This run uses the ASAP7 PDK with modified .lib files. The gates' delay, capacitance and power values were changed, so the results differ from those of the original ASAP7. The other PDK files (.lef, .gds, wire RC) are unchanged.

===== config.mk =====
export PLATFORM = asap7
export DESIGN_NAME = ball_physics
export DESIGN_NICKNAME = d
export VERILOG_FILES = /design/src/rtl/volley_pkg.sv /design/src/rtl/ball_player_hit.sv /design/src/rtl/ball_physics.sv
export SDC_FILE = /design/constraint.sdc
export NUM_CORES = 1
export LEC_CHECK = 0
export BUFFER_PORTS_ARGS = -buffer_cell BUFx4_ASAP7_75t_R
export CAP_MARGIN = 20
export CORE_UTILIZATION = 25
export CORNER = WC
export DETAILED_ROUTE_END_ITERATION = 12
export HOLD_SLACK_MARGIN = 12.0
export PLACE_DENSITY = 0.46
export SETUP_SLACK_MARGIN = 2.0
export SLEW_MARGIN = 40
export SYNTH_ARGS = -nofsm -noshare
export SYNTH_HDL_FRONTEND = slang
export SYNTH_SLANG_ARGS = --single-unit
export TNS_END_PERCENT = 50
export WC_NLDM_LIB_FILES = /design/modified/asap7sc7p5t_AO_RVT_SS_nldm_211120.lib /design/modified/asap7sc7p5t_INVBUF_RVT_SS_nldm_220122.lib /design/modified/asap7sc7p5t_OA_RVT_SS_nldm_211120.lib /design/modified/asap7sc7p5t_SIMPLE_RVT_SS_nldm_211120.lib /design/modified/asap7sc7p5t_SEQ_RVT_SS_nldm_220123.lib

===== constraint.sdc =====
# times in ps, capacitances in fF
create_clock -name clk -period 2140 [get_ports clk]
set_clock_uncertainty 15 [all_clocks]
set_input_delay 214 -clock clk [delete_from_list [all_inputs] [get_ports clk]]
set_output_delay 214 -clock clk [all_outputs]
set_load 1 [all_outputs]

===== src/rtl/volley_pkg.sv =====
`default_nettype none
// ============================================================================
// volley_pkg : playfield geometry, datapath widths and game-state encoding
//              shared by the ball engine and the player blocks.
// Revision   : 1.0
// ============================================================================
package volley_pkg;
    localparam int COORD_W  = 10;
    localparam int VEL_W    = 11;
    localparam int POS_W    = 12;
    localparam int SCREEN_W = 320;
    localparam int GROUND_Y = 200;
    localparam int NET_X    = 160;
    localparam int NET_HW   = 4;
    localparam int NET_TOP  = 136;

    typedef enum logic [1:0] {
        SERVE  = 2'd0,
        PLAY   = 2'd1,
        SCORED = 2'd2
    } game_state_t;

    typedef logic signed [VEL_W-1:0] vel_t;
    typedef logic signed [POS_W-1:0] pos_t;

    function automatic pos_t to_pos(input logic [COORD_W-1:0] c);
        return pos_t'({{(POS_W-COORD_W){1'b0}}, c});
    endfunction
endpackage
`default_nettype wire


===== src/rtl/ball_player_hit.sv =====
`default_nettype none
// ============================================================================
// ball_player_hit : hit-box test of the ball against one player and the
//                   velocity the ball leaves with (normal bounce or smash).
// Revision        : 1.0
// ============================================================================
module ball_player_hit
    import volley_pkg::*;
#(
    parameter bit SMASH_RIGHT = 1'b1,
    parameter int HIT_DX      = 24,
    parameter int HIT_DY      = 32,
    parameter int BOUNCE_VY   = 12,
    parameter int SMASH_VX    = 10,
    parameter int SMASH_VY    = 8
) (
    input  logic [COORD_W-1:0]      ball_x,
    input  logic [COORD_W-1:0]      ball_y,
    input  logic signed [VEL_W-1:0] vel_y,
    input  logic [COORD_W-1:0]      px,
    input  logic [COORD_W-1:0]      py,
    input  logic                    smash,
    output logic                    hit,
    output logic signed [VEL_W-1:0] hit_vx,
    output logic signed [VEL_W-1:0] hit_vy
);
    pos_t dx, dy, adx, ady, dx_q;

    always_comb begin
        dx   = to_pos(ball_x) - to_pos(px);
        dy   = to_pos(ball_y) - to_pos(py);
        adx  = dx[POS_W-1] ? -dx : dx;
        ady  = dy[POS_W-1] ? -dy : dy;
        dx_q = dx >>> 2;
        // Only a falling ball can be struck.
        hit  = (adx < pos_t'(HIT_DX)) && (ady < pos_t'(HIT_DY)) &&
               !vel_y[VEL_W-1] && (vel_y != vel_t'(0));
        if (smash) begin
            hit_vx = SMASH_RIGHT ? vel_t'(SMASH_VX) : -vel_t'(SMASH_VX);
            hit_vy = vel_t'(SMASH_VY);
        end else begin
            hit_vx = vel_t'(dx_q);
            hit_vy = -vel_t'(BOUNCE_VY);
        end
    end
endmodule
`default_nettype wire


===== src/rtl/ball_physics.sv =====
`default_nettype none
// ============================================================================
// ball_physics : per-frame ball engine - gravity, wall/net/ground/player
//                collisions, point events and the serve/rally/freeze sequence.
// Revision     : 1.0
// ============================================================================
module ball_physics
    import volley_pkg::*;
#(
    parameter int BALL_R        = 8,
    parameter int GRAVITY       = 1,
    parameter int MAX_VY        = 15,
    parameter int HIT_DX        = 24,
    parameter int HIT_DY        = 32,
    parameter int BOUNCE_VY     = 12,
    parameter int SMASH_VX      = 10,
    parameter int SMASH_VY      = 8,
    parameter int SERVE_X_P1    = 60,
    parameter int SERVE_X_P2    = 260,
    parameter int SERVE_Y       = 40,
    parameter int FREEZE_FRAMES = 45
) (
    input  logic               clk,
    input  logic               rst_n,
    input  logic               start,
    input  logic [COORD_W-1:0] p1_x,
    input  logic [COORD_W-1:0] p1_y,
    input  logic               p1_smash,
    input  logic [COORD_W-1:0] p2_x,
    input  logic [COORD_W-1:0] p2_y,
    input  logic               p2_smash,
    output logic [COORD_W-1:0] ball_x,
    output logic [COORD_W-1:0] ball_y,
    output logic               rally_active,
    output logic               point_p1,
    output logic               point_p2
);
    localparam int   FC_W      = $clog2(FREEZE_FRAMES + 1);
    localparam pos_t X_MIN     = pos_t'(BALL_R);
    localparam pos_t X_MAX     = pos_t'(SCREEN_W - 1 - BALL_R);
    localparam pos_t FLOOR_Y   = pos_t'(GROUND_Y - BALL_R);
    localparam pos_t NET_LIM_Y = pos_t'(NET_TOP - BALL_R);
    localparam pos_t NET_XP    = pos_t'(NET_X);
    localparam pos_t NET_REACH = pos_t'(NET_HW + BALL_R);

    game_state_t        state, state_nx;
    logic               server, server_nx;      // 0: P1 serves, 1: P2 serves
    vel_t               vel_x, vel_y, vel_x_nx, vel_y_nx;
    logic [COORD_W-1:0] ball_x_nx, ball_y_nx;
    logic [FC_W-1:0]    freeze_cnt, freeze_cnt_nx;
    logic               point_p1_nx, point_p2_nx;

    pos_t               nx, ny, net_dx, net_adx;
    vel_t               vy_inc, nvy;
    logic [COORD_W-1:0] cx, cy, serve_x;
    logic               wall, net_hit;
    logic               hit1, hit2;
    vel_t               hit1_vx, hit1_vy, hit2_vx, hit2_vy;

    ball_player_hit #(
        .SMASH_RIGHT(1'b1), .HIT_DX(HIT_DX), .HIT_DY(HIT_DY),
        .BOUNCE_VY(BOUNCE_VY), .SMASH_VX(SMASH_VX), .SMASH_VY(SMASH_VY)
    ) u_hit_p1 (
        .ball_x(ball_x), .ball_y(ball_y), .vel_y(vel_y),
        .px(p1_x), .py(p1_y), .smash(p1_smash),
        .hit(hit1), .hit_vx(hit1_vx), .hit_vy(hit1_vy)
    );

    ball_player_hit #(
        .SMASH_RIGHT(1'b0), .HIT_DX(HIT_DX), .HIT_DY(HIT_DY),
        .BOUNCE_VY(BOUNCE_VY), .SMASH_VX(SMASH_VX), .SMASH_VY(SMASH_VY)
    ) u_hit_p2 (
        .ball_x(ball_x), .ball_y(ball_y), .vel_y(vel_y),
        .px(p2_x), .py(p2_y), .smash(p2_smash),
        .hit(hit2), .hit_vx(hit2_vx), .hit_vy(hit2_vy)
    );

    always_comb begin
        nx     = to_pos(ball_x) + pos_t'(vel_x);
        ny     = to_pos(ball_y) + pos_t'(vel_y);
        vy_inc = vel_y + vel_t'(GRAVITY);
        if (vy_inc > vel_t'(MAX_VY))
            nvy = vel_t'(MAX_VY);
        else if (vy_inc < -vel_t'(MAX_VY))
            nvy = -vel_t'(MAX_VY);
        else
            nvy = vy_inc;

        net_dx  = nx - NET_XP;
        net_adx = net_dx[POS_W-1] ? -net_dx : net_dx;
        net_hit = (ny > NET_LIM_Y) && (net_adx < NET_REACH);
        wall    = (nx < X_MIN) || (nx > X_MAX);

        if (nx < X_MIN)
            cx = X_MIN[COORD_W-1:0];
        else if (nx > X_MAX)
            cx = X_MAX[COORD_W-1:0];
        else
            cx = nx[COORD_W-1:0];
        // No ceiling: a ball thrown above the screen top is pinned at row 0.
        cy = ny[POS_W-1] ? '0 : ny[COORD_W-1:0];

        serve_x = server ? COORD_W'(SERVE_X_P2) : COORD_W'(SERVE_X_P1);
    end

    always_comb begin
        state_nx      = state;
        server_nx     = server;
        ball_x_nx     = ball_x;
        ball_y_nx     = ball_y;
        vel_x_nx      = vel_x;
        vel_y_nx      = vel_y;
        freeze_cnt_nx = freeze_cnt;
        point_p1_nx   = 1'b0;
        point_p2_nx   = 1'b0;

        case (state)
            SERVE: begin
                ball_x_nx = serve_x;
                ball_y_nx = COORD_W'(SERVE_Y);
                vel_x_nx  = '0;
                vel_y_nx  = '0;
                if (start)
                    state_nx = PLAY;
            end
            PLAY: begin
                if (ny >= FLOOR_Y) begin
                    ball_x_nx     = cx;
                    ball_y_nx     = FLOOR_Y[COORD_W-1:0];
                    vel_x_nx      = '0;
                    vel_y_nx      = '0;
                    state_nx      = SCORED;
                    freeze_cnt_nx = FC_W'(FREEZE_FRAMES - 1);
                    if (nx < NET_XP) begin
                        point_p2_nx = 1'b1;
                        server_nx   = 1'b1;
                    end else begin
                        point_p1_nx = 1'b1;
                        server_nx   = 1'b0;
                    end
                end else if (hit1 || hit2) begin
                    ball_x_nx = cx;
                    ball_y_nx = cy;
                    vel_x_nx  = hit1 ? hit1_vx : hit2_vx;
                    vel_y_nx  = hit1 ? hit1_vy : hit2_vy;
                end else if (net_hit) begin
                    ball_x_nx = (ball_x < COORD_W'(NET_X)) ? COORD_W'(NET_X - NET_HW - BALL_R)
                                                           : COORD_W'(NET_X + NET_HW + BALL_R);
                    ball_y_nx = cy;
                    vel_x_nx  = -vel_x;
                    vel_y_nx  = nvy;
                end else if (wall) begin
                    ball_x_nx = cx;
                    ball_y_nx = cy;
                    vel_x_nx  = -vel_x;
                    vel_y_nx  = nvy;
                end else begin
                    ball_x_nx = cx;
                    ball_y_nx = cy;
                    vel_y_nx  = nvy;
                end
            end
            SCORED: begin
                if (freeze_cnt == '0) begin
                    state_nx  = SERVE;
                    ball_x_nx = serve_x;
                    ball_y_nx = COORD_W'(SERVE_Y);
                end else begin
                    freeze_cnt_nx = freeze_cnt - 1'b1;
                end
            end
            default: state_nx = SERVE;
        endcase
    end

    always_ff @(posedge clk or negedge rst_n) begin
        if (!rst_n) begin
            state      <= SERVE;
            server     <= 1'b0;
            ball_x     <= COORD_W'(SERVE_X_P1);
            ball_y     <= COORD_W'(SERVE_Y);
            vel_x      <= '0;
            vel_y      <= '0;
            freeze_cnt <= '0;
            point_p1   <= 1'b0;
            point_p2   <= 1'b0;
        end else begin
            state      <= state_nx;
            server     <= server_nx;
            ball_x     <= ball_x_nx;
            ball_y     <= ball_y_nx;
            vel_x      <= vel_x_nx;
            vel_y      <= vel_y_nx;
            freeze_cnt <= freeze_cnt_nx;
            point_p1   <= point_p1_nx;
            point_p2   <= point_p2_nx;
        end
    end

    assign rally_active = (state == PLAY);
endmodule
`default_nettype wire


===== asap7_excerpts/config.mk =====
# Excerpt of asap7/config.mk
# The design's config.mk overrides what is set with ?=.
export DONT_USE_CELLS          = *x1p*_ASAP7* *xp*_ASAP7*
export DONT_USE_CELLS          += SDF* ICG*
export IO_PLACER_H             ?= M4
export IO_PLACER_V             ?= M5
export PLACE_DENSITY ?= 0.60
export MIN_ROUTING_LAYER       ?= M2
export MIN_CLK_ROUTING_LAYER   ?= M4
export MAX_ROUTING_LAYER       ?= M7

===== asap7_excerpts/tech.lef =====
# Excerpt of asap7/lef/asap7_tech_1x_201209.lef
LAYER M1
  TYPE ROUTING ;
  DIRECTION VERTICAL ;
  PITCH 0.036 ;
  WIDTH 0.018 ;
END M1
LAYER M2
  TYPE ROUTING ;
  DIRECTION HORIZONTAL ;
  WIDTH 0.018 ;
  PITCH 0.045 0.036 ;
END M2
LAYER M3
  TYPE ROUTING ;
  DIRECTION VERTICAL ;
  PITCH 0.036 ;
  WIDTH 0.018 ;
END M3
LAYER M4
  TYPE ROUTING ;
  DIRECTION HORIZONTAL ;
  PITCH 0.048 ;
  WIDTH 0.024 ;
END M4
LAYER M5
  TYPE ROUTING ;
  DIRECTION VERTICAL ;
  PITCH 0.048 ;
  WIDTH 0.024 ;
END M5
LAYER M6
  TYPE ROUTING ;
  DIRECTION HORIZONTAL ;
  PITCH 0.064 ;
  WIDTH 0.032 ;
END M6
LAYER M7
  TYPE ROUTING ;
  DIRECTION VERTICAL ;
  PITCH 0.064 ;
  WIDTH 0.032 ;
  TYPE ROUTING ;
  DIRECTION VERTICAL ;
END M7
# Excerpt of asap7/lef/asap7sc7p5t_28_R_1x_220121a.lef
SITE asap7sc7p5t
  CLASS CORE ;
  SIZE 0.054 BY 0.270 ;
END asap7sc7p5t

===== asap7_excerpts/setRC.tcl =====
# Excerpt of asap7/setRC.tcl
# kohm/um and fF/um, for estimates until the routed wires are extracted.
set_layer_rc -layer M2 -resistance 4.62311E-02 -capacitance 1.84542E-01
set_layer_rc -layer M3 -resistance 3.63251E-02 -capacitance 1.53955E-01
set_layer_rc -layer M4 -resistance 2.03083E-02 -capacitance 1.89434E-01
set_layer_rc -layer M5 -resistance 1.93005E-02 -capacitance 1.71593E-01
set_layer_rc -layer M6 -resistance 1.18619E-02 -capacitance 1.76146E-01
set_layer_rc -layer M7 -resistance 1.25311E-02 -capacitance 1.47030E-01
set_wire_rc -signal -resistance 3.23151E-02 -capacitance 1.73323E-01
set_wire_rc -clock -resistance 5.13971E-02 -capacitance 1.44549E-01

===== asap7_excerpts/modified/cells.lib =====
/* Modified .lib (not the original ASAP7 values) */
/* An excerpt, not the whole library; the values are the modified ones that the flow read. It holds,
   for a selection of cell families, the type with the most instances after synthesis of run 1. Some
   cells of the worst setup path after synthesis of run 1 are included. Delay tables are given for
   some arcs of that path, cut to the rows and columns near its slews and loads. Where several
   tables fit an arc's edges, the slowest sets its delay; tables that set no delay on this path are
   left out. The other tables are samples, cut to their first index points. All files have the units
   and conditions of the first. Everything else is left out. */
/* /design/modified/asap7sc7p5t_AO_RVT_SS_nldm_211120.lib (modified) */
library (asap7sc7p5t_AO_RVT_SS_nldm_211120) {
  delay_model : table_lookup;
  capacitive_load_unit (1,ff);
  leakage_power_unit : "1pW";
  time_unit : "1ps";
  voltage_unit : "1V";
  nom_voltage : 0.63;
  lu_table_template (delay_template_7x7_x1) {
    variable_1 : input_net_transition;
    variable_2 : total_output_net_capacitance;
  }
  power_lut_template (power_template_7x7_x1) {
    variable_1 : input_transition_time;
    variable_2 : total_output_net_capacitance;
  }
  cell (AO21x1_ASAP7_75t_R) {
    area : 0.08748;
    leakage_power () {
      value : 1148.81;
    }
    pin (Y) {
      direction : output;
      function : "(A1 * A2) + (B)";
      internal_power () {
        related_pin : "B";
        when : "(!A1 * !A2)";
        rise_power (power_template_7x7_x1) {
          index_1 ("5, 10");
          index_2 ("0.72, 1.44, 2.88");
          values ( \
            "0.0594485, 0.0613987, 0.0628891", \
            "0.0577265, 0.0597522, 0.0613834" \
          );
        }
      }
    }
    pin (A1) {
      direction : input;
      capacitance : 0.581392;
      rise_capacitance : 0.581392;
      fall_capacitance : 0.572978;
    }
    pin (A2) {
      direction : input;
      capacitance : 0.596925;
      rise_capacitance : 0.596656;
      fall_capacitance : 0.596925;
    }
    pin (B) {
      direction : input;
      capacitance : 0.597929;
      rise_capacitance : 0.593635;
      fall_capacitance : 0.597929;
    }
  }
  cell (AO221x1_ASAP7_75t_R) {
    area : 0.1458;
    pin (Y) {
      direction : output;
      function : "(A1 * A2) + (B1 * B2) + (C)";
      timing () {
        related_pin : "A2";
        timing_sense : positive_unate;
        timing_type : combinational;
        when : "(A1 * B1 * !B2 * !C)";
        cell_fall (delay_template_7x7_x1) {
          index_1 ("10, 20, 40");
          index_2 ("0.72, 1.44, 2.88");
          values ( \
            "71.1128, 79.6826, 93.7505", \
            "74.5587, 83.1564, 97.2024", \
            "80.602, 89.2275, 103.169" \
          );
        }
      }
    }
    pin (A1) {
      direction : input;
      capacitance : 0.493985;
      rise_capacitance : 0.49078;
      fall_capacitance : 0.493985;
    }
    pin (A2) {
      direction : input;
      capacitance : 0.457275;
      rise_capacitance : 0.456248;
      fall_capacitance : 0.457275;
    }
    pin (B1) {
      direction : input;
      capacitance : 0.546531;
      rise_capacitance : 0.546406;
      fall_capacitance : 0.546531;
    }
    pin (B2) {
      direction : input;
      capacitance : 0.509699;
      rise_capacitance : 0.509699;
      fall_capacitance : 0.505076;
    }
    pin (C) {
      direction : input;
      capacitance : 0.506121;
      rise_capacitance : 0.501387;
      fall_capacitance : 0.506121;
    }
  }
}
/* /design/modified/asap7sc7p5t_INVBUF_RVT_SS_nldm_220122.lib (modified) */
library (asap7sc7p5t_INVBUF_RVT_SS_nldm_211120) {
  lu_table_template (delay_template_7x7_x1) {
    variable_1 : input_net_transition;
    variable_2 : total_output_net_capacitance;
  }
  cell (BUFx2_ASAP7_75t_R) {
    area : 0.0729;
    leakage_power () {
      value : 641.206;
    }
    pin (Y) {
      direction : output;
      function : "A";
    }
    pin (A) {
      direction : input;
      capacitance : 0.39507;
      rise_capacitance : 0.39507;
      fall_capacitance : 0.394973;
    }
  }
  cell (BUFx3_ASAP7_75t_R) {
    area : 0.08748;
    pin (Y) {
      direction : output;
      function : "A";
      timing () {
        related_pin : "A";
        timing_sense : positive_unate;
        timing_type : combinational;
        cell_fall (delay_template_7x7_x1) {
          index_1 ("40, 80, 160");
          index_2 ("5.76, 11.52, 23.04");
          values ( \
            "74.6475, 90.842, 121.33", \
            "92.7361, 109.292, 139.959", \
            "116.665, 133.659, 164.793" \
          );
        }
      }
    }
    pin (A) {
      direction : input;
      capacitance : 0.458411;
      rise_capacitance : 0.458372;
      fall_capacitance : 0.458411;
    }
  }
  cell (INVx1_ASAP7_75t_R) {
    area : 0.04374;
    leakage_power () {
      value : 466.724;
    }
    pin (Y) {
      direction : output;
      function : "!A";
      timing () {
        related_pin : "A";
        timing_sense : negative_unate;
        timing_type : combinational;
        cell_rise (delay_template_7x7_x1) {
          index_1 ("5, 10");
          index_2 ("0.72, 1.44, 2.88");
          values ( \
            "15.3015, 22.5199, 36.7732", \
            "18.0265, 25.2947, 39.5643" \
          );
        }
      }
    }
    pin (A) {
      direction : input;
      capacitance : 0.648218;
      rise_capacitance : 0.648218;
      fall_capacitance : 0.647485;
    }
  }
}
/* /design/modified/asap7sc7p5t_OA_RVT_SS_nldm_211120.lib (modified) */
library (asap7sc7p5t_OA_RVT_SS_nldm_211120) {
  lu_table_template (delay_template_7x7_x1) {
    variable_1 : input_net_transition;
    variable_2 : total_output_net_capacitance;
  }
  cell (OA21x2_ASAP7_75t_R) {
    area : 0.10206;
    leakage_power () {
      value : 1322.71;
    }
    pin (Y) {
      direction : output;
      function : "(A1 * B) + (A2 * B)";
      timing () {
        related_pin : "A2";
        timing_sense : positive_unate;
        timing_type : combinational;
        cell_fall (delay_template_7x7_x1) {
          index_1 ("20, 40, 80, 160");
          index_2 ("1.44, 2.88");
          values ( \
            "68.4202, 77.4289", \
            "78.9636, 87.9271", \
            "96.6102, 105.91", \
            "119.903, 129.776" \
          );
        }
      }
    }
    pin (A1) {
      direction : input;
      capacitance : 0.548915;
      rise_capacitance : 0.543914;
      fall_capacitance : 0.548915;
    }
    pin (A2) {
      direction : input;
      capacitance : 0.580929;
      rise_capacitance : 0.580929;
      fall_capacitance : 0.580095;
    }
    pin (B) {
      direction : input;
      capacitance : 0.568821;
      rise_capacitance : 0.568821;
      fall_capacitance : 0.562335;
    }
  }
}
/* /design/modified/asap7sc7p5t_SIMPLE_RVT_SS_nldm_211120.lib (modified) */
library (asap7sc7p5t_SIMPLE_RVT_SS_nldm_211120) {
  lu_table_template (delay_template_7x7_x1) {
    variable_1 : input_net_transition;
    variable_2 : total_output_net_capacitance;
  }
  power_lut_template (power_template_7x7_x1) {
    variable_1 : input_transition_time;
    variable_2 : total_output_net_capacitance;
  }
  cell (AND3x1_ASAP7_75t_R) {
    area : 0.08748;
    leakage_power () {
      value : 784.056;
    }
    pin (Y) {
      direction : output;
      function : "(A * B * C)";
    }
    pin (A) {
      direction : input;
      capacitance : 0.592561;
      rise_capacitance : 0.59081;
      fall_capacitance : 0.592561;
    }
    pin (B) {
      direction : input;
      capacitance : 0.552024;
      rise_capacitance : 0.552024;
      fall_capacitance : 0.542143;
    }
    pin (C) {
      direction : input;
      capacitance : 0.55117;
      rise_capacitance : 0.55117;
      fall_capacitance : 0.53938;
    }
  }
  cell (AND5x1_ASAP7_75t_R) {
    area : 0.11664;
    pin (Y) {
      direction : output;
      function : "(A * B * C * D * E)";
      timing () {
        related_pin : "E";
        timing_sense : positive_unate;
        timing_type : combinational;
        cell_rise (delay_template_7x7_x1) {
          index_1 ("10, 20, 40, 80");
          index_2 ("5.76, 11.52");
          values ( \
            "124.48, 175.087", \
            "127.113, 177.744", \
            "131.472, 182.117", \
            "138.791, 189.451" \
          );
        }
      }
    }
    pin (A) {
      direction : input;
      capacitance : 0.519506;
      rise_capacitance : 0.517619;
      fall_capacitance : 0.519506;
    }
    pin (B) {
      direction : input;
      capacitance : 0.467733;
      rise_capacitance : 0.467733;
      fall_capacitance : 0.457517;
    }
    pin (C) {
      direction : input;
      capacitance : 0.466303;
      rise_capacitance : 0.466303;
      fall_capacitance : 0.454264;
    }
    pin (D) {
      direction : input;
      capacitance : 0.465992;
      rise_capacitance : 0.465992;
      fall_capacitance : 0.454623;
    }
    pin (E) {
      direction : input;
      capacitance : 0.507054;
      rise_capacitance : 0.507054;
      fall_capacitance : 0.493207;
    }
  }
  cell (FAx1_ASAP7_75t_R) {
    area : 0.20412;
    pin (CON) {
      direction : output;
      function : "(!A * !B) + (!A * !CI) + (!B * !CI)";
      timing () {
        related_pin : "CI";
        timing_sense : negative_unate;
        timing_type : combinational;
        when : "(!A * B)";
        cell_rise (delay_template_7x7_x1) {
          index_1 ("20, 40, 80");
          index_2 ("0.72, 1.44, 2.88");
          values ( \
            "48.9797, 63.551, 92.095", \
            "58.3833, 72.737, 101.571", \
            "74.9686, 92.0177, 120.544" \
          );
        }
      }
    }
    pin (SN) {
      direction : output;
      function : "(A * B * !CI) + (A * !B * CI) + (!A * B * CI) + (!A * !B * !CI)";
    }
    pin (A) {
      direction : input;
      capacitance : 1.41239;
      rise_capacitance : 1.41239;
      fall_capacitance : 1.40962;
    }
    pin (B) {
      direction : input;
      capacitance : 1.54541;
      rise_capacitance : 1.54455;
      fall_capacitance : 1.54541;
    }
    pin (CI) {
      direction : input;
      capacitance : 1.17272;
      rise_capacitance : 1.16886;
      fall_capacitance : 1.17272;
    }
  }
  cell (MAJx2_ASAP7_75t_R) {
    area : 0.13122;
    leakage_power () {
      value : 1049.35;
    }
    pin (Y) {
      direction : output;
      function : "(A * B) + (A * C) + (B * C)";
    }
    pin (A) {
      direction : input;
      capacitance : 0.466939;
      rise_capacitance : 0.466699;
      fall_capacitance : 0.466939;
    }
    pin (B) {
      direction : input;
      capacitance : 0.878833;
      rise_capacitance : 0.871777;
      fall_capacitance : 0.878833;
    }
    pin (C) {
      direction : input;
      capacitance : 0.741402;
      rise_capacitance : 0.741402;
      fall_capacitance : 0.739968;
    }
  }
  cell (NAND2x1_ASAP7_75t_R) {
    area : 0.08748;
    leakage_power () {
      value : 571.144;
    }
    pin (Y) {
      direction : output;
      function : "(!A) + (!B)";
    }
    pin (A) {
      direction : input;
      capacitance : 0.832409;
      rise_capacitance : 0.832409;
      fall_capacitance : 0.803178;
    }
    pin (B) {
      direction : input;
      capacitance : 0.832;
      rise_capacitance : 0.831917;
      fall_capacitance : 0.832;
    }
  }
  cell (NAND3x1_ASAP7_75t_R) {
    area : 0.16038;
    pin (Y) {
      direction : output;
      function : "(!A) + (!B) + (!C)";
      timing () {
        related_pin : "C";
        timing_sense : negative_unate;
        timing_type : combinational;
        cell_fall (delay_template_7x7_x1) {
          index_1 ("20, 40, 80, 160");
          index_2 ("2.88, 5.76");
          values ( \
            "33.0363, 48.8098", \
            "38.4084, 54.3565", \
            "46.2262, 63.8562", \
            "56.9711, 77.8375" \
          );
        }
      }
    }
    pin (A) {
      direction : input;
      capacitance : 1.08477;
      rise_capacitance : 1.08378;
      fall_capacitance : 1.08477;
    }
    pin (B) {
      direction : input;
      capacitance : 1.054;
      rise_capacitance : 1.054;
      fall_capacitance : 1.01453;
    }
    pin (C) {
      direction : input;
      capacitance : 1.00735;
      rise_capacitance : 1.00735;
      fall_capacitance : 0.960156;
    }
  }
  cell (NOR2x1_ASAP7_75t_R) {
    area : 0.08748;
    leakage_power () {
      value : 662.74;
    }
    pin (Y) {
      direction : output;
      function : "(!A * !B)";
      timing () {
        related_pin : "A";
        timing_sense : negative_unate;
        timing_type : combinational;
        cell_fall (delay_template_7x7_x1) {
          index_1 ("40, 80");
          index_2 ("0.72, 1.44");
          values ( \
            "46.3711, 55.556", \
            "63.8613, 76.2062" \
          );
        }
      }
    }
    pin (A) {
      direction : input;
      capacitance : 0.968411;
      rise_capacitance : 0.940485;
      fall_capacitance : 0.968411;
    }
    pin (B) {
      direction : input;
      capacitance : 0.984324;
      rise_capacitance : 0.984324;
      fall_capacitance : 0.982549;
    }
  }
  cell (OR2x2_ASAP7_75t_R) {
    area : 0.08748;
    leakage_power () {
      value : 824.938;
    }
    pin (Y) {
      direction : output;
      function : "(A) + (B)";
    }
    pin (A) {
      direction : input;
      capacitance : 0.548719;
      rise_capacitance : 0.538986;
      fall_capacitance : 0.548719;
    }
    pin (B) {
      direction : input;
      capacitance : 0.564712;
      rise_capacitance : 0.564712;
      fall_capacitance : 0.563545;
    }
  }
  cell (OR3x1_ASAP7_75t_R) {
    area : 0.08748;
    pin (Y) {
      direction : output;
      function : "(A) + (B) + (C)";
      timing () {
        related_pin : "A";
        timing_sense : positive_unate;
        timing_type : combinational;
        cell_fall (delay_template_7x7_x1) {
          index_1 ("20, 40, 80");
          index_2 ("0.72, 1.44, 2.88");
          values ( \
            "87.3179, 98.4784, 116.699", \
            "98.5162, 109.607, 127.839", \
            "117.538, 129.565, 148.209" \
          );
        }
      }
    }
    pin (A) {
      direction : input;
      capacitance : 0.637048;
      rise_capacitance : 0.637048;
      fall_capacitance : 0.636189;
    }
    pin (B) {
      direction : input;
      capacitance : 0.592647;
      rise_capacitance : 0.584998;
      fall_capacitance : 0.592647;
    }
    pin (C) {
      direction : input;
      capacitance : 0.593252;
      rise_capacitance : 0.582888;
      fall_capacitance : 0.593252;
    }
  }
  cell (TIEHIx1_ASAP7_75t_R) {
    area : 0.04374;
    leakage_power () {
      value : 0.710968;
    }
    pin (H) {
      direction : output;
      function : "1";
    }
  }
  cell (XNOR2x2_ASAP7_75t_R) {
    area : 0.16038;
    leakage_power () {
      value : 1279.18;
    }
    pin (Y) {
      direction : output;
      function : "(A * B) + (!A * !B)";
      timing () {
        related_pin : "A";
        timing_sense : positive_unate;
        timing_type : combinational;
        when : "B";
        cell_rise (delay_template_7x7_x1) {
          index_1 ("5, 10");
          index_2 ("1.44, 2.88, 5.76");
          values ( \
            "53.495, 63.3675, 80.4255", \
            "55.7151, 65.5911, 82.6507" \
          );
        }
      }
      internal_power () {
        related_pin : "B";
        when : "!A";
        rise_power (power_template_7x7_x1) {
          index_1 ("5, 10");
          index_2 ("1.44, 2.88, 5.76");
          values ( \
            "0.333997, 0.338762, 0.343375", \
            "0.330941, 0.335606, 0.340236" \
          );
        }
      }
    }
    pin (A) {
      direction : input;
      capacitance : 1.07361;
      rise_capacitance : 1.07264;
      fall_capacitance : 1.07361;
    }
    pin (B) {
      direction : input;
      capacitance : 1.02196;
      rise_capacitance : 1.02196;
      fall_capacitance : 0.920641;
    }
  }
}
/* /design/modified/asap7sc7p5t_SEQ_RVT_SS_nldm_220123.lib (modified) */
library (asap7sc7p5t_SEQ_RVT_SS_nldm_220123) {
  lu_table_template (delay_template_7x7) {
    variable_1 : input_net_transition;
    variable_2 : total_output_net_capacitance;
  }
  power_lut_template (passive_power_template_7x1) {
    variable_1 : input_transition_time;
  }
  cell (DFFASRHQNx1_ASAP7_75t_R) {
    area : 0.37908;
    leakage_power () {
      value : 2682.94;
    }
    pin (QN) {
      direction : output;
      function : "IQN";
      timing () {
        related_pin : "CLK";
        timing_sense : non_unate;
        timing_type : rising_edge;
        cell_rise (delay_template_7x7) {
          index_1 ("5, 10");
          index_2 ("0.72, 1.44, 2.88");
          values ( \
            "119.15, 131.996, 153.299", \
            "122.06, 134.93, 156.226" \
          );
        }
      }
    }
    pin (CLK) {
      direction : input;
      capacitance : 0.507759;
      rise_capacitance : 0.507759;
      fall_capacitance : 0.507073;
      internal_power () {
        when : "(!D * !RESETN * !SETN * !QN)";
        rise_power (passive_power_template_7x1) {
          index_1 ("5, 10");
          values ( \
            "0.263212, 0.261263" \
          );
        }
      }
    }
    pin (D) {
      direction : input;
      capacitance : 0.617539;
      rise_capacitance : 0.617539;
      fall_capacitance : 0.610381;
    }
    pin (RESETN) {
      direction : input;
      capacitance : 0.823709;
      rise_capacitance : 0.823709;
      fall_capacitance : 0.820247;
    }
    pin (SETN) {
      direction : input;
      capacitance : 1.2009;
      rise_capacitance : 1.2009;
      fall_capacitance : 1.2003;
    }
    ff (IQN,IQNN) {
      clear : "!SETN";
      clocked_on : "CLK";
      next_state : "!D";
      preset : "!RESETN";
    }
  }
}

# results with the modified .lib
Yosys cells after proc, flatten, opt, wreduce, memory -nomap -nowiden

Index checks and enable logic that the tools add are counted.

Register bits after elaboration: 53
Output and inout bits: 23
Logic and storage cells: 112

Multiplexer cells: 47
Magnitude comparators: 13
Reduce and logical (&&, ||, !) cells: 21
Add/sub/neg operators: 15
Eq/ne operators: 7

Operator list:

| kind                  | count |
|---|---|
| $mux 11               | 14 |
| $mux 10               | 9 |
| $mux 12               | 5 |
| $neg 12->12           | 5 |
| $pmux 10 s3           | 2 |
| $pmux 11 s2           | 2 |
| $sub 10x10->11        | 4 |
| $add 11x11->12        | 2 |
| $lt 12x5->1 const B   | 2 |
| $lt 12x6->1 const B   | 2 |
| $lt 12x7->1 const B   | 2 |
| $mux 6                | 3 |
| $ge 12x9->1 const B   | 1 |
| $gt 12x10->1 const B  | 1 |
| $gt 12x9->1 const B   | 1 |
| $lt 12x9->1 const B   | 1 |
| $pmux 6 s2            | 1 |
| $sub 12x9->12 const B | 1 |
| $add 11x2->11 const B | 1 |
| $gt 11x5->1 const B   | 1 |
| $lt 11x5->1 const B   | 1 |
| $neg 11->11           | 1 |
| $reduce_bool 11->1    | 1 |
| $lt 10x8->1 const B   | 1 |
| 19 further kinds      | 39 |

Logic depth before layout (Yosys ltp)

Gate-level depths: netlist of run 1.

Depth in word-level cells: 11
Gate-level depth with buffers: 21
Gate-level depth less buffers: 18

Hierarchy

From an unflattened synthesis of run 1, not the netlist that was laid out.

Cell total of the unflattened synthesis: 908
Area total of the unflattened synthesis: 110.079 sq um

By module, submodules not included:

| module                     | cells an instance | seq. area each (sq um) | area each (sq um) | instances |
|---|---|---|---|---|
| ball_physics               | 552               | 18.954                 | 70.961            | 1 |
| ball_player_hit (u_hit_p1) | 184               | 0.000                  | 20.310            | 1 |
| ball_player_hit (u_hit_p2) | 172               | 0.000                  | 18.808            | 1 |

Least setup slack after synthesis of run 1

Ideal clock, no wire load.

Path type: flip-flop to flip-flop
Start: reg ball_y[0]
End: reg ball_x[3]
Path slack: 307.6 ps
Buffers on the path: 3
Cell stages (with the launch flop): 22
Library setup time: 23.8 ps
Clock period less this slack: 1832.4 ps
Arrival time: 1793.5 ps
Path through: DFFASRHQNx1 -> BUFx2 -> NOR2x1 -> FAx1 -> MAJx2 -> MAJx2 -> FAx1 -> OA21x2 -> OA21x2 -> FAx1 -> BUFx2 -> OA21x2 -> AO21x1 -> AO221x1 -> AO21x1 -> AOI21x1 -> AND4x1 -> AND5x1 -> NAND3x1 -> BUFx3 -> OR3x1 -> AO32x1

Longest elaborated chain between the ends: 11
Elaborated cells between the ends (all ways): 23

RTL lines:

| item                           | line                  | RTL |
|---|---|---|
| from (decl)                    | ball_physics.sv:33    | `output logic [COORD_W-1:0] ball_y,` |
| from (signal assigned)         | ball_physics.sv:181   | `ball_y <= COORD_W'(SERVE_Y);` |
| from (signal assigned)         | ball_physics.sv:191   | `ball_y <= ball_y_nx;` |
| $sub 10x10->11                 | ball_player_hit.sv:31 | `dy = to_pos(ball_y) - to_pos(py);` |
| $neg 12->12                    | ball_player_hit.sv:33 | `ady = dy[POS_W-1] ? -dy : dy;` |
| $mux 12                        | ball_player_hit.sv:33 |  |
| $lt 12x7->1                    | ball_player_hit.sv:36 | `hit = (adx < pos_t'(HIT_DX)) && (ady < pos_t'(HIT_DY)) &&` |
| $logic_and 1x1->1 (2 in a row) | ball_player_hit.sv:36 |  |
| $logic_and 1x1->1              | ball_player_hit.sv:37 | `!vel_y[VEL_W-1] && (vel_y != vel_t'(0));` |
| $logic_or 1x1->1               | ball_physics.sv:141   | `end else if (hit1 \|\| hit2) begin` |
| $mux 10                        | ball_physics.sv:141   |  |
| $mux 10 (*)                    | ball_physics.sv:127   | `if (ny >= FLOOR_Y) begin` |
| $pmux 10 s3 (*)                | ball_physics.sv:117   | `case (state)` |
| to (signal assigned)           | ball_physics.sv:180   | `ball_x <= COORD_W'(SERVE_X_P1);` |
| to (signal assigned)           | ball_physics.sv:190   | `ball_x <= ball_x_nx;` |
| to (decl)                      | ball_physics.sv:32    | `output logic [COORD_W-1:0] ball_x,` |

Mark *: on every way between the ends. The rest lies on a longest branch, timed or not.
A chain may end at the register's enable or synchronous reset.

Final worst setup path of run 1

Start: reg ball_y[0]
End: reg ball_x[2]

Same word-level chain as after synthesis.

Use of the excerpt's cells after synthesis of run 1

Instances and area:

| cell                          | count | total area (sq um) |
|---|---|---|
| INVx1                         | 77    | 3.368 |
| AO21x1                        | 70    | 6.124 |
| BUFx2                         | 53    | 3.864 |
| XNOR2x2                       | 47    | 7.538 |
| DFFASRHQNx1                   | 44    | 16.680 |
| NAND2x1                       | 44    | 3.849 |
| AND3x1                        | 38    | 3.324 |
| OR2x2                         | 37    | 3.237 |
| OA21x2                        | 33    | 3.368 |
| OR3x1                         | 28    | 2.449 |
| NOR2x1                        | 27    | 2.362 |
| AO221x1                       | 15    | 2.187 |
| MAJx2                         | 15    | 1.968 |
| FAx1                          | 11    | 2.245 |
| NAND3x1                       | 11    | 1.764 |
| BUFx3                         | 9     | 0.787 |
| AND5x1                        | 6     | 0.700 |
| TIEHIx1                       | 1     | 0.044 |
| types not in the excerpt (28) | 238   | 31.245 |
| all cells                     | 804   | 97.103 |

Cell delays on the worst setup path before layout of run 1

Ideal clock, no wire load.

Path type: flip-flop to flip-flop
Launch clock arrival: 0.0 ps

Arcs:

| cell        | pins      | edge in and out | input transition (ps) | output load (fF) | cell delay (ps) | arrival at the output (ps) |
|---|---|---|---|---|---|---|
| DFFASRHQNx1 | CLK -> QN | rise -> rise    | 0.0                   | 0.40             | 110.5           | 110.5 |
| BUFx2       | A -> Y    | rise -> rise    | 39.0                  | 6.11             | 85.0            | 195.4 |
| NOR2x1      | A -> Y    | rise -> fall    | 79.3                  | 1.17             | 71.3            | 266.7 |
| FAx1        | CI -> CON | fall -> rise    | 69.4                  | 1.39             | 85.8            | 352.5 |
| MAJx2       | C -> Y    | rise -> rise    | 123.8                 | 0.74             | 84.4            | 436.9 |
| MAJx2       | C -> Y    | rise -> rise    | 27.1                  | 1.17             | 58.4            | 495.3 |
| FAx1        | CI -> CON | rise -> fall    | 32.1                  | 2.35             | 66.7            | 562.0 |
| OA21x2      | A2 -> Y   | fall -> fall    | 109.9                 | 0.58             | 99.6            | 661.6 |
| OA21x2      | A2 -> Y   | fall -> fall    | 29.4                  | 1.17             | 71.7            | 733.3 |
| FAx1        | CI -> CON | fall -> rise    | 31.3                  | 2.73             | 94.5            | 827.8 |
| FAx1        | CON -> SN | rise -> fall    | 203.1                 | 0.39             | 61.6            | 889.4 |
| BUFx2       | A -> Y    | fall -> fall    | 83.9                  | 4.63             | 100.1           | 989.5 |
| OA21x2      | A2 -> Y   | fall -> fall    | 52.5                  | 1.20             | 83.0            | 1072.4 |
| AO21x1      | B -> Y    | fall -> fall    | 30.7                  | 0.46             | 55.4            | 1127.8 |
| AO221x1     | A2 -> Y   | fall -> fall    | 22.3                  | 0.60             | 73.8            | 1201.6 |
| AO21x1      | B -> Y    | fall -> fall    | 32.0                  | 3.83             | 85.4            | 1287.0 |
| AOI21x1     | A1 -> Y   | fall -> rise    | 71.7                  | 0.55             | 36.3            | 1323.3 |
| AND4x1      | C -> Y    | rise -> rise    | 44.5                  | 0.51             | 65.2            | 1388.6 |
| AND5x1      | E -> Y    | rise -> rise    | 29.9                  | 1.56             | 92.3            | 1480.9 |
| NAND3x1     | C -> Y    | rise -> fall    | 49.8                  | 3.97             | 46.5            | 1527.4 |
| BUFx3       | A -> Y    | fall -> fall    | 67.1                  | 7.16             | 90.9            | 1618.3 |
| OR3x1       | A -> Y    | fall -> fall    | 52.5                  | 0.43             | 99.9            | 1718.2 |
| AO32x1      | A2 -> Y   | fall -> fall    | 35.0                  | 0.61             | 75.3            | 1793.5 |

Arrival time: 1793.5 ps
Required time: 2101.2 ps
Path slack: 307.6 ps

# results with the modified .lib
==> results of run 1 <==
-- logic make-up (layout without fill, tap and decap cells) --
family          count (synthesis)  after routing  synth area share [%]
fa+ha+maj                      26             26                  4.34
other cells                     2             47                0.0901
compound gates                244            244                  30.5
flops                          44             44                  17.2
buf+inv                       145            212                  9.13
xor+xnor                       76             76                  12.6
simple gates                  267            267                  26.2
-- final timing paths --
check | start | endpoint
worst max register to register | ball_y[0] | ball_x[2]
max in group asynchronous | rst_n | ball_x[2]
worst min register to register | ball_x[8] | ball_x[8]
min in group clk | ball_x[8] | ball_x[8]
worst min-delay path | rst_n | freeze_cnt[2]
worst max-delay path | ball_y[0] | ball_x[2]
-- per-layer routing --
metal | GRT usage (%) | share of wire [%] | wire (microns)
M2 | 15.6 | 44 | 1090
M3 | 12.0 | 47 | 1170
M4 | 1.56 | 6.8 | 169
M5 | 1.05 | 1.9 | 47
M6 | 0 | 0 | 0
M7 | 0 | 0 | 0
-- registers in the layout (all words and copies together) (netlist names) --
signal      count
point_p1        1
point_p2        1
state           2
vel_y           5
vel_x          11
server          1
ball_y          8
freeze_cnt      6
ball_x          9
-- Yosys cell counts (all sizes together) --
| cell type | instances |
|---|---|
| FA | 11 |
| OR4 | 8 |
| OR5 | 5 |
| AO211 | 4 |
| NAND3 | 11 |
| AOI21 | 13 |
| XOR2 | 29 |
| OAI22 | 6 |
| AOI211 | 5 |
| INV | 77 |
| AND2 | 33 |
| BUF | 68 |
| TIEHI | 1 |
| OA222 | 1 |
| AOI22 | 8 |
| OAI21 | 20 |
| OA22 | 6 |
| AND4 | 23 |
| AO32 | 23 |
| OA221 | 1 |
| OR2 | 37 |
| DFFASRHQN | 44 |
| AND5 | 6 |
| AND3 | 40 |
| OA21 | 33 |
| AOI221 | 3 |
| NAND2 | 44 |
| AO31 | 4 |
| AO21 | 71 |
| NOR2 | 27 |
| OR3 | 28 |
| AO221 | 15 |
| AO222 | 1 |
| OA31 | 8 |
| AO22 | 11 |
| NOR3 | 5 |
| XNOR2 | 47 |
| OA211 | 11 |
| MAJ | 15 |
| TIELO | 1 |
-- where the power goes --
group | internal [uW] | switching, uW | total (uW)
clock network | 3.91 | 7.31 | 11.2
registers | 39.9 | 10.2 | 50.2
logic | 148 | 161 | 310
-- critical path, cell delays in order, from the launching register on --
cell and delay [ps]:
DFFASRHQNx1_ASAP7_75t_R 167, BUFx3_ASAP7_75t_R 78, BUFx3_ASAP7_75t_R 63, NOR2x1_ASAP7_75t_R 47
FAx1_ASAP7_75t_R 69, MAJx2_ASAP7_75t_R 91, MAJx2_ASAP7_75t_R 72, FAx1_ASAP7_75t_R 91
OA21x2_ASAP7_75t_R 102, OA21x2_ASAP7_75t_R 64, FAx1_ASAP7_75t_R 140, OA21x2_ASAP7_75t_R 111
AO21x1_ASAP7_75t_R 59, AO221x1_ASAP7_75t_R 74, AO21x1_ASAP7_75t_R 89, AOI21x1_ASAP7_75t_R 47
AND4x1_ASAP7_75t_R 70, AND5x1_ASAP7_75t_R 96, NAND3x1_ASAP7_75t_R 63, BUFx6f_ASAP7_75t_R 90
OR2x2_ASAP7_75t_R 96, AOI22x1_ASAP7_75t_R 44
-- through the flow --
stage               worst slack, ps  util [%]  total power [uW]
floorplan                       308         -               313
global placement                243      28.2               356
detailed placement              237      28.8               358
CTS                             222      29.0               371
global route                    187      29.3               390
finish                          247      29.3               372
-- cell type report --
type / instances / area, sq um
tie cells: 47 / 2.06
inverters: 77 / 3.40
clock buffers: 6 / 0.773
clock inverters: 1 / 0.0875
fillers: 1814 / 270
repair buffers: 128 / 13.3
well taps: 144 / 4.20
multi-input cells: 613 / 71.5
flip-flops and latches: 44 / 16.7
==> metrics list, run 1 <==
* Run status: finished clean
* Critical path fanouts, max: 10
- For the worst flop-to-flop path, the logic depth is 21.
- Measured along the x axis, the die boundary spans around 22 microns.
- Leaving out fill and tap cells, the most frequent cell in the layout is INVx1_ASAP7_75t_R.
- The critical path in this run is classified as flip-flop to flip-flop.
* Via count: approximately 7,800
- After clock tree synthesis, the clock-pin slew on the worst setup and hold paths is ~69 ps.
* Final critical-path required period: roughly 1900 ps
- Power spread over the standard cell area amounts to 3320 nW/um^2.
- Entering global routing, the biggest net connects 29 pins.
- Once placement finished, the instance area stood at 110 sq um.
* First DRT Iteration DRCs: roughly 200
- Path class of the lowest-slack min-delay path: primary input to asynchronous set/reset pin
- At the worst endpoint, the required time is ~2200 ps.
- The die covers roughly 470 sq um.
* CTS root buf: BUFx4_ASAP7_75t_R
- Unrepaired setup endpoints after global routing: no
* MaxCap Viol Count: 0
- Buffers inserted during clock tree synthesis total 5.
* Diodes inserted: 0
* Area of the placeable core: 382 sq um
* Startpoint kind of the worst setup timing path: flip-flop
- Fin area: roughly 110 sq um
* Worst-margin pin slew: between 150 and 200 ps
- The clock tree synthesis step divided the H-tree into 2 levels.
* Post-CTS Setup Inserts: 0
* Later-pin clock latency in the skew report: roughly 150 ps
- After synthesis the netlist holds a flip-flop and latch count of 44.
* Post-cts repair resize count: 0
* Std cell rows: 72
* Static leakage: approximately 0.6 uW
* Number of cells produced by synthesis: between 800 and 900
* Clock tree from TritonCTS: built
* Final instance count without filler cells: ~1,100
* Via count of the first global-routing pass: between 6,000 and 7,000
- The die is roughly 22 microns tall.
- Hold-fix buffers at CTS: 0
* I/O Buffers: 64
* Via/cell ratio: between 7 and 8
* Number of warnings issued by yosys: 1
* Wire length per cell: 2.33 microns
- Setup violations remaining at the end of the flow were counted as 0.
- Fraction of layout cells with a size suffix above 1: 40.3%
- Highest attainable clock frequency: roughly 530 MHz
- The final layout contains routed wiring with a total length of between 2000 and 2500 microns.
- Combined area of all synthesized cells: a little under 100 sq um
* Top library cells by usage in the layout, fill and taps aside: INVx1_ASAP7_75t_R, AO21x1_ASAP7_75t_R, BUFx4_ASAP7_75t_R, XNOR2x2_ASAP7_75t_R
- The number of hold-slack violations in the final timing report came to 0.
* R2R setup slack: around 250 ps
* DP HPWL: around 2000 microns
* Worst hold slack after final layout: about 45 ps
- Total Nets Final: ~970
- Ranked by total cell area, the synthesized netlist is headed by DFFASRHQNx1_ASAP7_75t_R, XNOR2x2_ASAP7_75t_R, AO21x1_ASAP7_75t_R, XOR2x2_ASAP7_75t_R, BUFx2_ASAP7_75t_R.
- ANT nets after route: 0
- Total count of max-transition violations in the final report: 0
- Post-Route Setup TNS: 0 ps
- # IOs: 68
- The average instance in the mapped netlist occupies ~0.12 sq um.
- In this run the deepest clock path goes through 2 buffers.
- In the global route stage, overall resource usage came out at 6.22%.
- Pre-Repair DR Iteration Count: 4
- IR analysis of the VDD net gives a maximum drop of 0.733 mV.
- Slew margin rel.: 43.4%
- Placer's final routability congestion estimate: about 0.56
- Sinks on the clock net: 44
- The share of synthesized area in the top cell type comes to between 15 and 20%.
- Sequential share of the synthesized area: between 10% and 20%
- Sort of element at the end of the critical path: flip-flop
- The synthesized design spends more area on one cell type than any other, namely DFFASRHQNx1_ASAP7_75t_R.
- Relative to the synthesized area, the layout overhead comes to 15.3%.
* DP Cell Count: 1,039
* Final global-route overflow total: 0
- First-pass GRT wire length: 3810 microns
- Distinct cell type count of the synthesized netlist: 46
* Critical path arrival: 1975 ps
- Initial core utilization: between 20% and 30%
- Post-route DRC: 0
- Final critical-path share of the clock period: about nine tenths
Power figures use the tool's default switching activity.
==> run 2, diff against run 1 <==
--- a/config.mk
+++ b/config.mk
@@ -7,11 +7,13 @@
 export LEC_CHECK = 0
 export BUFFER_PORTS_ARGS = -buffer_cell BUFx4_ASAP7_75t_R
 export CAP_MARGIN = 20
+export CELL_PAD_IN_SITES_DETAIL_PLACEMENT = 0
+export CELL_PAD_IN_SITES_GLOBAL_PLACEMENT = 1
 export CORE_UTILIZATION = 25
 export CORNER = WC
 export DETAILED_ROUTE_END_ITERATION = 12
 export HOLD_SLACK_MARGIN = 12.0
-export PLACE_DENSITY = 0.46
+export PLACE_DENSITY = 0.54
 export SETUP_SLACK_MARGIN = 2.0
 export SLEW_MARGIN = 40
 export SYNTH_ARGS = -nofsm -noshare
# results with the modified .lib
==> metrics list, run 2 (synthesis gave the netlist of run 1 again) <==
- Top library cells by usage in the layout, fill and taps aside: INVx1_ASAP7_75t_R, AO21x1_ASAP7_75t_R, BUFx4_ASAP7_75t_R, XNOR2x2_ASAP7_75t_R (unchanged).
- Post-Route Setup TNS: 0 ps (unchanged)
* Clock tree from TritonCTS: built (unchanged)
- Via/cell ratio: 7.39 (was 7.40)
- The largest vdd supply drop is 0.793 mV (was 0.733 mV).
- The headroom to the max-slew limit came to 42.9% (was 43.4%).
- Final instance count without filler cells: 1,062 (was 1,060)
* Pre-Repair DR Iteration Count: 4 (unchanged)
- Biggest registers after layout: vel_x x11, ball_x x9, ball_y x8 (unchanged)
- CTS Buf Count: 5 (unchanged)
- Run status: finished clean (unchanged)
* Number of endpoints failing setup at the final stage: 0 (unchanged)
- The endpoint arrival time on the critical path was 2139 ps (was 1975 ps).
* First-pass GRT wire length: 3870 microns (was 3810 microns)
- The class of the most critical setup path is flip-flop to flip-flop (unchanged).
- First DRT Iteration DRCs: 161 (was 198)
- Critical path fanouts, max: 7 (was 10)
- The vertical die dimension is 21.7 microns (unchanged).
- Sinks on the clock net: 44 (unchanged)
- The worst-margin pin slew came to 183 ps (was 181 ps).
* Signed area change from the synthesized netlist to the final layout: 15.9% (was 15.3%)
- The static leakage is 0.609 uW (was 0.607 uW).
- Largest reg by FF count: vel_x (unchanged)
* Area of the placeable core: 382 sq um (unchanged)
- The sort of element at the end of the critical path is a flip-flop (unchanged).
- The post-DP HPWL was 2030 microns (was 2010 microns).
- The count of pins on the block boundary came to 68 (unchanged).
- I/O Buffers: 64 (unchanged)
* Total count of max-transition violations in the final report: 0 (unchanged)
- The initial core utilization came to 25.4% (unchanged).
- The post-cts gate resize count was 0 (unchanged).
- Path class of the lowest-slack min-delay path: primary input to asynchronous set/reset pin (unchanged)
* H-tree level count: 2 (unchanged)
- The sum of routed wire length over all layers came to 2540 microns (was 2480 microns).
* Die Area: 471 sq um (unchanged)
- The global-route usage over all layers was 6.40% (was 6.22%).
- Post-placement worst setup slack: 149 ps (was 237 ps)
- The power density over the cells came to 3330 nW/um^2 (was 3320 nW/um^2).
- Final Hold Viols: 0 (unchanged)
- DP Cell Count: 1,044 (was 1,039)
- CTS root buf: BUFx4_ASAP7_75t_R (unchanged)
- The maximum buffer depth of the clock tree came to 2 (unchanged).
- The kind of start point of the critical path is a flip-flop (unchanged).
* Pin count of the biggest net entering global routing: 37 (was 29)
* Fraction of layout cells with a size suffix above 1: 40.4% (was 40.3%)
- The via count of the first global-routing pass was 7,056 (was 6,957).
* Std cell rows: 72 (unchanged)
- Total Nets Final: 973 (was 972)
* R2R setup slack: 100 ps (was 247 ps)
- The post-route worst hold slack came to 59.7 ps (was 45.1 ps).
- Wire length per cell: 2.39 microns (was 2.33 microns)
* Unrepaired setup endpoints after global routing: no (unchanged)
- Via count: 7,851 (was 7,840)
* Highest attainable clock frequency: 490 MHz (was 528 MHz)
- The die span in x is 21.7 microns (unchanged).
* Worst-case setup margin in the final layout: 100 ps (was 247 ps)
- The clock slew seen by the registers of the worst setup and hold paths is 75 ps (was 69 ps).
- The number of antenna-violating nets in the routed design was 0 (unchanged).
- The minimum clock period after layout is 2040 ps (was 1893 ps).
- The number of flip-flops under the largest register name came to 11 (unchanged).
- The number of maximum-capacitance violations came to 0 (unchanged).
- The final weighted congestion in routability-driven placement came to 0.554 (was 0.561).
- The post-detailed-route DRC marker count came to 0 (unchanged).
- The antenna diode count was 0 (unchanged).
* Most common library cell in the layout ignoring fill and taps: INVx1_ASAP7_75t_R (unchanged)
- The remaining global-route overflow was 0 (unchanged).
* Later-pin clock latency in the skew report: 153 ps (was 148 ps)
* Filler cell count: 1,855 (was 1,814)
- The required time of the critical path is 2239 ps (was 2222 ps).
- The ratio of final minimum period to clock period was 95.3% (was 88.5%).
## run 2: changes by cell type in the layout (fill, tap and decap cells not counted), sizes merged
cell | previous run | this run
BUF | 134 | 136
## run 2: metal layers
metal	vias to the layer above	wire [microns]	GRT usage, %
M5	0	47	1.07
M2	4453	1130	16.4
M1	3014	-	-
M6	0	0	0
M4	42	161	1.31
M3	342	1190	12.3
M7	-	0	0
## run 2: stage by stage
step / util (%) / power (uW) / cell area (sq um)
4_1_cts: 29.1 / 374 / 111
3_3_place_gp: 28.1 / 355 / 107
2_1_floorplan: - / 313 / 99.1
5_1_grt: 29.4 / 392 / 112
3_5_place_dp: 28.8 / 360 / 110
6_report: 29.4 / 374 / 112
## run 2: where the power goes
| part | internal [uW] | switching [uW] |
|---|---|---|
| registers | 39.9 | 9.24 |
| clock network | 5.34 | 8.06 |
| logic | 148 | 163 |
## run 2: what timing repair did
item	in CTS	in global routing
endpoints found under the hold margin	0	7
hold buffers	0	1
setup buffers	0	0
## run 2: worst max-delay path, cell delays in order, from the launching register on
cell,delay [ps]
DFFASRHQNx1_ASAP7_75t_R,183
BUFx2_ASAP7_75t_R,85
BUFx3_ASAP7_75t_R,61
NOR2x1_ASAP7_75t_R,48
FAx1_ASAP7_75t_R,99
MAJx2_ASAP7_75t_R,88
MAJx2_ASAP7_75t_R,60
FAx1_ASAP7_75t_R,59
BUFx2_ASAP7_75t_R,82
OA21x2_ASAP7_75t_R,68
OA21x2_ASAP7_75t_R,72
FAx1_ASAP7_75t_R,172
BUFx6f_ASAP7_75t_R,82
OA21x2_ASAP7_75t_R,74
AO21x1_ASAP7_75t_R,55
AO221x1_ASAP7_75t_R,74
AO21x1_ASAP7_75t_R,93
AOI21x1_ASAP7_75t_R,51
AND4x1_ASAP7_75t_R,71
AND5x1_ASAP7_75t_R,95
NAND3x1_ASAP7_75t_R,47
BUFx3_ASAP7_75t_R,82
BUFx3_ASAP7_75t_R,66
NAND2x1_ASAP7_75t_R,43
AO32x1_ASAP7_75t_R,76
## run 2: worst paths after layout
kind                                  to  depth (start not counted)       from
max in group asynchronous      ball_x[2]                          5      rst_n
hold / removal             freeze_cnt[0]                          2      rst_n
setup / recovery                vel_x[4]                         24  ball_y[0]
setup reg to reg                vel_x[4]                         24  ball_y[0]
min in group clk                state[0]                          2      start
hold reg to reg                ball_y[1]                          1  ball_y[1]
## run 2: area by class of cell
cell class	instances	area, sq um	area share, %
Multi-Input combinational cell	613	71.5	63.5
Timing Repair Buffer	129	13.6	12.1
Clock buffer	7	1.04	0.920
Sequential cell	44	16.7	14.8
Tie cell	47	2.06	1.83
Clock inverter	1	0.102	0.0907
Inverter	77	3.40	3.02
Tap cell	144	4.20	3.73
